**src/rtl/mux4_rr_arb_pkg.sv**
```systemverilog
// Shared types and encodings for the round-robin arbitrated 4:1 mux.
// Also holds the HOLD_MAX legality check and small index helpers.
package mux4_rr_arb_pkg;

  typedef enum logic {
    StIdle  = 1'b0,
    StGrant = 1'b1
  } state_e;

  localparam logic [1:0] SelA1 = 2'b00;
  localparam logic [1:0] SelA2 = 2'b01;
  localparam logic [1:0] SelA3 = 2'b10;
  localparam logic [1:0] SelA4 = 2'b11;

  function automatic bit hold_max_legal(int unsigned hold);
    return (hold >= 1) && (hold <= 15);
  endfunction

  // Requester index (1..4) to mux select code.
  function automatic logic [1:0] sel_of(logic [2:0] idx);
    return 2'(idx - 3'd1);
  endfunction

  // Requester index (1..4) to one-hot grant vector, bit 0 = requester 1.
  function automatic logic [3:0] onehot_of(logic [2:0] idx);
    return 4'b0001 << (idx - 3'd1);
  endfunction

endpackage

```
**src/rtl/mux4_rr_arb_pick.sv**
```systemverilog
// Combinational round-robin pick: searches req from ptr+1 upward, wrapping 4->1,
// with ptr itself ranked last.
module rr_pick4
  import mux4_rr_arb_pkg::*;
(
  input  logic [4:1] req,
  input  logic [2:0] ptr,
  output logic       valid,
  output logic [2:0] pick
);

  logic [3:0] req_z;
  logic [1:0] base;
  logic [1:0] cand;

  assign req_z = req;
  assign base  = 2'(ptr - 3'd1);

  // Walk from the lowest priority down so the highest-priority hit is written last.
  always_comb begin
    valid = 1'b0;
    pick  = ptr;
    cand  = base;
    for (int k = 4; k >= 1; k--) begin
      cand = 2'(base + 2'(k));
      if (req_z[cand]) begin
        valid = 1'b1;
        pick  = {1'b0, cand} + 3'd1;
      end
    end
  end

endmodule

```
**src/rtl/mux4_rr_arb.sv**
```systemverilog
// Round-robin arbiter driving a shared 4:1 single-bit mux. One owner holds the
// grant for at most HOLD_MAX cycles; the selected data bit is registered onto b.
module mux4_rr_arb
  import mux4_rr_arb_pkg::*;
#(
  parameter int unsigned HOLD_MAX = 8
) (
  input  logic       clk,
  input  logic       rst,
  input  logic [4:1] req,
  input  logic [4:1] a,
  output logic [4:1] gnt,
  output logic [2:1] c,
  output logic       b,
  output logic       busy
);

  if (!hold_max_legal(HOLD_MAX)) begin : gen_hold_max_illegal
    $error("mux4_rr_arb: HOLD_MAX must be in 1..15");
  end

  localparam logic [3:0] HoldMax = 4'(HOLD_MAX);

  state_e     state_q, state_d;
  logic [2:0] ptr_q, ptr_d;
  logic [3:0] cnt_q, cnt_d;
  logic [4:1] gnt_q, gnt_d;
  logic [1:0] c_q, c_d;
  logic       b_q, b_d;

  logic       pick_valid;
  logic [2:0] pick;
  logic       mux_bit;
  logic       own_req;

  rr_pick4 u_pick (
    .req   (req),
    .ptr   (ptr_q),
    .valid (pick_valid),
    .pick  (pick)
  );

  always_comb begin
    mux_bit = a[1];
    case (c_q)
      SelA1: mux_bit = a[1];
      SelA2: mux_bit = a[2];
      SelA3: mux_bit = a[3];
      SelA4: mux_bit = a[4];
    endcase
  end

  assign own_req = req[ptr_q];

  always_comb begin
    state_d = state_q;
    ptr_d   = ptr_q;
    cnt_d   = cnt_q;
    gnt_d   = gnt_q;
    c_d     = c_q;
    b_d     = b_q;
    unique case (state_q)
      StIdle: begin
        if (pick_valid) begin
          state_d = StGrant;
          ptr_d   = pick;
          cnt_d   = 4'd1;
          gnt_d   = onehot_of(pick);
          c_d     = sel_of(pick);
        end
      end
      StGrant: begin
        b_d = mux_bit;
        if (own_req && (cnt_q < HoldMax)) begin
          cnt_d = cnt_q + 4'd1;
        end else if (pick_valid) begin
          // Handover (possibly back to the same owner) with no idle cycle.
          ptr_d = pick;
          cnt_d = 4'd1;
          gnt_d = onehot_of(pick);
          c_d   = sel_of(pick);
        end else begin
          state_d = StIdle;
          gnt_d   = '0;
        end
      end
    endcase
  end

  always_ff @(posedge clk) begin
    if (rst) begin
      state_q <= StIdle;
      ptr_q   <= 3'd4;
      cnt_q   <= '0;
      gnt_q   <= '0;
      c_q     <= SelA1;
      b_q     <= 1'b0;
    end else begin
      state_q <= state_d;
      ptr_q   <= ptr_d;
      cnt_q   <= cnt_d;
      gnt_q   <= gnt_d;
      c_q     <= c_d;
      b_q     <= b_d;
    end
  end

  assign gnt  = gnt_q;
  assign c    = c_q;
  assign b    = b_q;
  assign busy = (state_q == StGrant);

endmodule

```
**config.mk**
```make
export PLATFORM = ihp-sg13g2
export DESIGN_NAME = mux4_rr_arb
export DESIGN_NICKNAME = d
export VERILOG_FILES = /design/src/rtl/mux4_rr_arb_pkg.sv /design/src/rtl/mux4_rr_arb_pick.sv /design/src/rtl/mux4_rr_arb.sv
export SDC_FILE = /design/constraint.sdc
export NUM_CORES = 1
export LEC_CHECK = 0
export BUFFER_PORTS_ARGS = -buffer_cell sg13g2_buf_2
export CORE_AREA = 18 18 81 84
export CTS_CLUSTER_DIAMETER = 80
export DETAILED_ROUTE_END_ITERATION = 7
export DIE_AREA = 0 0 99 102
export PLACE_DENSITY_LB_ADDON = 0.1
export SYNTH_ARGS = -nofsm -noshare
export SYNTH_HDL_FRONTEND = slang
export SYNTH_SLANG_ARGS = --single-unit
```
**constraint.sdc**
```tcl
create_clock -name clk -period 1.05 [get_ports clk]
set_input_delay 0 -clock clk [delete_from_list [all_inputs] [get_ports clk]]
set_output_delay 0 -clock clk [all_outputs]
set_load 0.01 [all_outputs]
```
---- Word level (Yosys, flattened, before mapping) ----
Cells that the tools add are included.
cells by class
  add/subtract/negate cells ............... 10
  magnitude comparators ................... 6
  eq/ne operators ......................... 5
  shift-type cells ........................ 1
  muxes and demuxes ....................... 35
  bitwise logic cells ..................... 1
  reduce and logical (&&, ||, !) cells .... 3
operators by type and width
  operator                                            count
  2-to-1 mux 4 bit                                    5
  2-to-1 mux 3 bit                                    6
  case mux 4 bit (2 select lines)                     2
  adder 2 x 1 -> 3 bit, second input constant         4
  < comparator 2 x 3 -> 1 bit, second input constant  4
  2-to-1 mux 1 bit                                    11
  binary-select mux 1 bit (select 2 bit)              4
  case mux 3 bit (2 select lines)                     1
  adder 2 bit, second input constant                  2
  adder 4 x 1 -> 4 bit, second input constant         1
  == test 2 bit, second input constant                2
  < comparator 3 x 4 -> 1 bit, second input constant  1
  < comparator 4 bit, second input constant           1
  2-to-1 mux 2 bit                                    2
  inequality test 2 bit, second input constant        2
  case mux 1 bit (4 select lines)                     1
  case mux 2 bit (2 select lines)                     1
  left shift 1 x 3 -> 4 bit, first input constant     1
  binary-select mux 1 bit (select 3 bit)              1
  subtractor 3 x 1 -> 3 bit, second input constant    1
  adder 2 x 1 -> 2 bit, second input constant         1
  == test 2 x 1 -> 1 bit, second input constant       1
  logical NOT 2 bit                                   1
  case mux 1 bit (2 select lines)                     1
  4 further kinds                                     4
storage, ports and cells
  bits in registers ....................... 15
  bits of input ports ..................... 10
  output and inout port bits .............. 8
  logic and storage cells ................. 67

---- Logic depth before layout (Yosys ltp) ----
Gate-level depths: netlist (run 1).
  depth in word-level cells ............... 12
  mapped depth ............................ 7
  depth with buffers taken out ............ 6

---- By module ----
Synthesis (run 1) repeated with hierarchy kept, for this count alone.
second synthesis, totals
  cells, all modules ...................... 112
  area total of the unflattened synthesis .. 1691.0 µm²
by module, submodules not included
  module       instances  cells each  area an instance (µm²)
  mux4_rr_arb  1          90          1500.5
  rr_pick4     1          22          190.5

---- Worst setup path before layout (run 1) ----
No wires, ideal clock.
  path kind ............................... flip-flop to flip-flop
  start point ............................. register ptr_q[1]
  end point ............................... register c_q[1], in the netlist c[2]
  data arrival time ....................... 0.966 ns
  data required time ...................... 0.912 ns
  slack ................................... -0.054 ns
  stages on the path, launching flop included .. 7
  buffers on the path ..................... 0
  clock period less this slack ............ 1.104 ns
  path through ............................ dfrbpq_1 > nand2b_2 > o21ai_1 > a221oi_1 > and3_1 > nor3_2 > a221oi_1
between the ends
  longest elaborated chain between the ends .. 11
  elaborated cells between the ends (all ways) .. 32
  those cells by class .................... 9 x add/sub; 1 x eq/ne; 21 x mux; 1 x reduce/logical
ends and longest elaborated chain
  item                                                                        line                                            RTL
  from (decl)                                                                 mux4_rr_arb.sv:25                               logic [2:0] ptr_q, ptr_d;
  from (signal assigned)                                                      mux4_rr_arb.sv:100                              ptr_q <= ptr_d;
  subtractor 2 x 1 -> 2 bit                                                   mux4_rr_arb_pick.sv:17                          assign base = 2'(ptr - 3'd1);
  adder 2 bit or binary-select mux 1 bit (select 2 bit) (tied branches)       mux4_rr_arb_pick.sv:25, mux4_rr_arb_pick.sv:26
  binary-select mux 1 bit (select 2 bit) or 2-to-1 mux 1 bit (tied branches)  mux4_rr_arb_pick.sv:26                          if (req_z[cand]) begin
  2-to-1 mux 1 bit (implied by the code) or 2-to-1 mux 3 bit (tied branches)  mux4_rr_arb_pick.sv:26
  2-to-1 mux 3 bit (3 in series)                                              mux4_rr_arb_pick.sv:26
  subtractor 3 x 1 -> 3 bit                                                   mux4_rr_arb_pkg.sv:21                           return 2'(idx - 3'd1);
  2-to-1 mux 2 bit                                                            mux4_rr_arb.sv:64, mux4_rr_arb.sv:76
  2-to-1 mux 2 bit                                                            mux4_rr_arb.sv:74                               if (own_req && (cnt_q < HoldMax)) begin
  case mux 2 bit (2 select lines)                                             mux4_rr_arb.sv:62                               unique case (state_q)
  to (signal assigned)                                                        mux4_rr_arb.sv:96                               c_q <= SelA1;
  to (decl)                                                                   mux4_rr_arb.sv:28                               logic [1:0] c_q, c_d;
Parallel ways exist; a longest one is shown, timed or not. The select of a mux whose other input is x is not followed.
A chain may end at the register's enable or synchronous reset.

---- Worst setup path after layout (run 1) ----
  start point ............................. register ptr_q[1]
  end point ............................... register gnt_q (netlist bit gnt[3])
between the ends
  longest elaborated chain between the ends .. 12
  elaborated cells between the ends (all ways) .. 36
  those cells by class .................... 9 x add/sub; 2 x eq/ne; 1 x shift; 22 x mux; 2 x reduce/logical
ends and longest elaborated chain
  item                                                                        line                                            RTL
  subtractor 2 x 1 -> 2 bit                                                   mux4_rr_arb_pick.sv:17
  adder 2 bit or binary-select mux 1 bit (select 2 bit) (tied branches)       mux4_rr_arb_pick.sv:25, mux4_rr_arb_pick.sv:26
  binary-select mux 1 bit (select 2 bit) or 2-to-1 mux 1 bit (tied branches)  mux4_rr_arb_pick.sv:26
  2-to-1 mux 1 bit (implied by the code) or 2-to-1 mux 3 bit (tied branches)  mux4_rr_arb_pick.sv:26
  2-to-1 mux 3 bit (3 in series)                                              mux4_rr_arb_pick.sv:26
  subtractor 3 x 1 -> 3 bit                                                   n/a
  left shift 1 x 3 -> 4 bit                                                   mux4_rr_arb_pkg.sv:26                           return 4'b0001 << (idx - 3'd1);
  2-to-1 mux 4 bit                                                            mux4_rr_arb.sv:76                               end else if (pick_valid) begin
  2-to-1 mux 4 bit                                                            mux4_rr_arb.sv:74
  case mux 4 bit (2 select lines)                                             mux4_rr_arb.sv:62
  to (signal assigned)                                                        mux4_rr_arb.sv:102                              gnt_q <= gnt_d;
  to (decl)                                                                   mux4_rr_arb.sv:27                               logic [4:1] gnt_q, gnt_d;
Parallel ways exist; a longest one is shown, timed or not. The select of a mux whose other input is x is not followed.

==> run_results.csv, run 1 <==
group,metric,value,unit
status,violations,"negative setup slack",
worst_setup_path,crit_type,"reg -> reg",
worst_setup_path,worst_setup_path_start_kind,"register",
sta,worst_slew_pin_slew,0.205,ns
floorplanning,core_area,4010,sq um
sta,fmax,875,MHz
sta,final.setup.worst_slack,-0.0928,ns
sta,slew_viol_final,0,
floorplanning,die-area,10100,sq um
worst_setup_path,r2r_end,"gnt[3]",
final_layout,layout_commonest_cell,"buf_2",
synth,yosys_warnings,1,
floorplanning,start_util,0.412,
worst_setup_path,cp_slowest_stage_delay,0.21,ns
power_and_ir_drop,p_leak,0.124,uW
floorplanning,tapCellCount,0,
power_and_ir_drop,combPwrFrac,0.255,
sta,period_needed,1.14,ns
route,via_per_inst,5.43,
min_path,worstHoldPathType,"in -> reg",
worst_setup_path,reg2reg_depth,8,
final_layout,antenna_cells,0,
route,wl_per_cell,18.1,microns
worst_setup_path,endpoint_kind,"register",
final_layout,layout.nets,180,
power_and_ir_drop,power_switching,360,uW
global_route,grt_pass1_wl,5.26,mm
cts,cts_tree,"built",
sta,timing.final.crit_share,1.09,
placed_design,gp_congestion,0.467,
sta,hold_viol_final,0,
final_layout,final_area,2140,sq um
worst_setup_path,critPathMaxFanout,4,
synth,syn_inst,109,
worst_setup_path,slowest_stage,"dfrbpq_2",
power_and_ir_drop,clockPowerShare,0.163,
synth,ys_seq_elements,15,
cts,cts.path.max_buffers,2,
power_and_ir_drop,vdd_drop_max,5.24,mV
global_route,globalRouteTotalUtil,0.0472,
cts,insertion_delay,0.19,ns
final_layout,post-route-util,0.534,
route,ant_nets,0,
placed_design,dp_hpwl,2.46,mm
sta,setup_tns,-0.823,ns
worst_setup_path,r2r_slack,-0.09,ns
placed_design,io_buffers,17,
worst_setup_path,crit_arrival,1.21,ns
cts,root_buffer,"buf_2",
final_layout,layout_common_cells,"buf_2, buf_1, nand2_1, tiehi, dfrbpq_1",
route,drtIter0Drc,86,
placed_design,dp.cells,157,
power_and_ir_drop,switching_share,0.235,
worst_setup_path,critPathLaunch,"ptr_q[1]",
synth,syn_area,1650,sq um
route,drcViolationCount,0,
route,metal2Wirelength,1.75,mm
route,routed_wl,3.10,mm
route,wl_metal4,131,microns
synth,ys_types,27,
route,metal3_length,1.22,mm
cts,cts_buffers,5,
global_route,antenna_found_initial,0,
worst_setup_path,critical_path.most_common_cell,"buf_2",
final_layout,register_area,737,sq um
sta,slew-limit-headroom,0.918,
worst_setup_path,crit_path_end,"gnt[3]",
worst_setup_path,cp_cell_sequence,"nand2b_2 > o21ai_1 > a221oi_1 > buf_2 > buf_2 > o21ai_1 > buf_2 > a21o_1",
min_path,hp-start,"a[1]",
placed_design,place_area,2000,sq um
job,max_cap_viol_count,0,
floorplanning,rows,17,
sta,clock_skew,0.00956,ns
global_route,grt_max_degree,9,
route,via_count,929,
global_route,gr-total-overflow,0,
floorplanning,die_w,99,microns
sta,rsz0062_at_grt,"true",
final_layout,area_growth,29.7,%
final_layout,fill_cells,246,
synth,yosysSeqAreaShare,0.445,
cts,clk_pin_slew_worst_paths,0.05,ns
final_layout,drive_gt1_frac,0.211,
power_and_ir_drop,powerDensity,716,nW/um^2
power_and_ir_drop,p_seq_frac,0.582,
route,firstDrtPassIters,4,
worst_setup_path,worstReg2RegStart,"ptr_q[1]",
synth,synth_area_per_cell,15.1,sq um
sta,setup_viol,13,
cts,cts.sinks,15,
cts,cts_max_level,2,
floorplanning,ioPinCount,18,
power_and_ir_drop,total_power,1530,uW
sta,drv_fanout,0,
status,status,"finished, violations left",
global_route,grt_pass1_vias,923,
final_layout,multi_input_area,807,sq um
floorplanning,die_h,102,microns
power_and_ir_drop,p_int,1170,uW
final_layout,fin_cells,171,
worst_setup_path,crit_required,1.12,ns
## through the flow
step           hold slack [ns]  worst slack (ns)
2_1_floorplan           0.0731           -0.0150
3_3_place_gp             0.158           -0.0644
3_5_place_dp             0.161           -0.0856
4_1_cts                  0.179           -0.0734
5_1_grt                  0.172            -0.190
6_report                 0.182           -0.0928
## worst max-delay path, delay by kind of cell, from the launching register on
family	cells	cell delay, ns
flops	1	0.21
compound gates	4	0.42
simple gates	1	0.10
buf+inv	3	0.29
## power by group through the flow
stage / registers, uW / clock network (uW) / logic, uW
2_1_floorplan: 907 / 0 / 231
3_3_place_gp: 902 / 0 / 351
3_5_place_dp: 904 / 0 / 353
4_1_cts: 893 / 256 / 384
5_1_grt: 899 / 292 / 435
6_report: 892 / 250 / 391
## worst min path at each step
stage / endpoint / slack, ns / depth (start not counted)
global route: b / 0.17 / 4
finish: b / 0.18 / 4
CTS: b / 0.18 / 4
global placement: c[2] / 0.16 / 2
floorplan: busy / 0.07 / 1
detailed placement: c[2] / 0.16 / 2
## synthesized netlist by cell type
library cell,instances,area (sq um)
nor2b_2,1,12.7
nand2_1,15,109
inv_4,1,10.9
nand2b_2,2,29.0
dfrbpq_1,15,735
and3_1,1,12.7
a21oi_1,12,109
a22oi_1,2,21.7
mux4_1,1,38.1
nor3_1,3,27.2
a221oi_1,3,43.5
buf_16,1,45.4
tiehi,1,7.26
nor4_1,2,21.8
nand3b_1,2,25.4
buf_2,1,9.07
o21ai_1,12,109
inv_1,6,32.7
buf_1,1,7.26
a21o_1,1,12.7
xnor2_1,1,14.5
nor3_2,1,16.3
nand4_1,1,10.9
nor2b_1,5,45.4
nand2b_1,5,45.4
nor2_1,10,72.6
nand3_1,3,27.2
## cells by family after synthesis
| logic type | after synthesis | share of synthesized area |
|---|---|---|
| and+or+nand+nor | 51 | 0.276 |
| AOI/OAI and AO/OA | 30 | 0.179 |
| DFF | 15 | 0.445 |
| buffers and inverters | 10 | 0.0637 |
| xor gates and xnor gates | 1 | 0.00879 |
| muxes | 1 | 0.0231 |
| other | 1 | 0.00440 |
## repair_timing
item / 4_1_cts / 5_1_grt
hold endpoints to repair: 2 / 0
gates cloned: 0 / 0
resized for setup: 2 / 2
hold buffers: 1 / 0
setup endpoints to repair: 13 / 13
pin swaps: 2 / 9
setup buffers: 5 / 0
## flip-flops by register name, summed over array words and instances (netlist names)
| signal | flops |
|---|---|
| b | 1 |
| busy | 1 |
| c | 2 |
| cnt_q | 4 |
| gnt | 4 |
| ptr_q | 3 |
## layer usage
metal,vias to the layer above,global-route usage,share of wire
Metal3,37,0.0643,0.39
Metal5,-,0,0
Metal2,393,0.130,0.56
Metal4,0,0.00141,0.042
Metal1,499,-,-
## area by class of cell
type / count / share of cell area
repair buffers: 43 / 0.177
multi-input cells: 83 / 0.377
tie cells: 15 / 0.0508
clock buffers: 7 / 0.0280
inverters: 7 / 0.0203
flip-flops and latches: 15 / 0.344
clock inverters: 1 / 0.00254
No activity file was read; power rests on OpenSTA's default activity.
==> run 2: changes to the inputs <==
- clock period: 1.05 -> 1.2 ns (I/O delays scaled with it)
==> run_results.csv, run 2 (synthesis results as in run 1) <==
group,metric,value,unit
final_layout,drive_gt1_frac,0.213,
power_and_ir_drop,vdd_drop_max,4.02,mV
global_route,antenna_found_initial,0,
worst_setup_path,crit_type,"reg -> reg",
floorplanning,die-area,10100,sq um
route,ant_nets,0,
sta,hold_viol_final,0,
sta,period_needed,1.18,ns
cts,cts_max_level,2,
worst_setup_path,critical_path.most_common_cell,"o21ai_1",
final_layout,layout_common_cells,"buf_2, nand2_1, tiehi",
final_layout,layout_commonest_cell,"buf_2",
floorplanning,ioPinCount,18,
floorplanning,core_area,4010,sq um
cts,cts_buffers,5,
route,drcViolationCount,0,
global_route,gr-total-overflow,0,
job,max_cap_viol_count,0,
global_route,grt_max_degree,9,
status,status,"complete, no violations",
route,wl_metal4,100,microns
sta,slew-limit-headroom,0.904,
final_layout,area_growth,25.2,%
power_and_ir_drop,power_switching,306,uW
placed_design,place_area,1930,sq um
cts,cts_tree,"built",
placed_design,io_buffers,17,
route,metal2Wirelength,1.76,mm
global_route,grt_pass1_vias,821,
power_and_ir_drop,combPwrFrac,0.246,
worst_setup_path,crit_arrival,1.23,ns
power_and_ir_drop,switching_share,0.236,
final_layout,antenna_cells,0,
route,via_count,853,
placed_design,place_ws,0.00570,ns
cts,cts.sinks,15,
route,via_per_inst,5.33,
power_and_ir_drop,clockPowerShare,0.151,
sta,rsz0062_at_grt,"true",
min_path,worstHoldPathType,"in -> reg",
sta,setup_viol,0,
sta,fmax,848,MHz
route,metal3_length,1.25,mm
sta,clock_skew,0.00569,ns
sta,slew_viol_final,0,
worst_setup_path,cp_cell_sequence,"buf_8 > inv_4 > o21ai_1 > a221oi_1 > nand2b_2 > nand3b_1 > o21ai_1",
cts,cts.path.max_buffers,2,
worst_setup_path,r2r_slack,0.02,ns
worst_setup_path,worst_setup_path_start_kind,"register",
power_and_ir_drop,p_int,989,uW
route,wl_per_cell,19.4,microns
cts,insertion_delay,0.18,ns
power_and_ir_drop,p_leak,0.127,uW
floorplanning,die_h,102,microns
route,drtIter0Drc,74,
power_and_ir_drop,powerDensity,627,nW/um^2
worst_setup_path,critPathMaxFanout,8,
final_layout,final_area,2070,sq um
sta,timing.final.crit_share,0.983,
power_and_ir_drop,p_seq_frac,0.603,
floorplanning,die_w,99,microns
worst_setup_path,endpoint_kind,"register",
route,routed_wl,3.11,mm
route,firstDrtPassIters,4,
sta,worst_slew_pin_slew,0.240,ns
cts,clk_pin_slew_worst_paths,0.05,ns
cts,root_buffer,"buf_2",
worst_setup_path,cp_slowest_stage_delay,0.23,ns
worst_setup_path,slowest_stage,"a221oi_1",
sta,setup_tns,0,ns
global_route,globalRouteTotalUtil,0.0452,
placed_design,dp_hpwl,2.42,mm
sta,drv_fanout,0,
placed_design,gp_congestion,0.451,
worst_setup_path,crit_required,1.25,ns
final_layout,layout.nets,171,
final_layout,fill_cells,260,
global_route,grt_pass1_wl,4.91,mm
floorplanning,start_util,0.412,
final_layout,post-route-util,0.515,
floorplanning,tapCellCount,0,
floorplanning,rows,17,
sta,final.setup.worst_slack,0.0204,ns
[run 2: final timing paths]
check / start / endpoint / depth (start not counted)
worst max-delay path: ptr_q[1] / gnt[1] / 7
worst min register to register: gnt[4] / gnt[4] / 2
worst min-delay path: a[1] / b / 4
worst max register to register: ptr_q[1] / gnt[1] / 7
[run 2: worst max-delay path: cells and delay by family, from the launching register on]
| family | cells | cell delay (ns) |
|---|---|---|
| compound gates | 3 | 0.42 |
| buf+inv | 2 | 0.10 |
| flops | 1 | 0.20 |
| simple gates | 2 | 0.32 |
[run 2: final cells by class]
class / instances / area (sq um) / share of cell area
multi-input combinational: 83 / 818 / 0.396
sequential: 15 / 737 / 0.356
timing repair buffer: 34 / 308 / 0.149
tie: 15 / 109 / 0.0527
clock buffer: 5 / 45.4 / 0.0219
inverter: 7 / 43.5 / 0.0211
clock inverter: 1 / 5.44 / 0.00263
[run 2: power by group through the flow]
stage          combinational, uW  sequential [uW]  clock (uW)
2_1_floorplan                202              792           0
3_3_place_gp                 291              789           0
3_5_place_dp                 293              790           0
4_1_cts                      301              782         205
5_1_grt                      354              787         231
6_report                     318              781         196
[run 2: timing repair]
action,4_1_cts,5_1_grt
pin swaps,1,12
endpoints found under the setup margin,5,12
hold buffers,1,0
setup buffers,2,4
resized for setup,1,5
hold endpoints to repair,3,0
[run 2: through the flow]
step	hold slack, ns	total power, uW	cells
floorplan	0.0731	994	123
global placement	0.184	1080	147
detailed placement	0.184	1080	147
CTS	0.196	1290	156
global route	0.199	1370	160
finish	0.198	1300	160
[run 2: metal layers]
layer,track usage,up-vias,share of wire
Metal1,-,476,-
Metal2,0.122,360,0.57
Metal3,0.0643,17,0.40
Metal4,0,0,0.032
Metal5,0,-,0
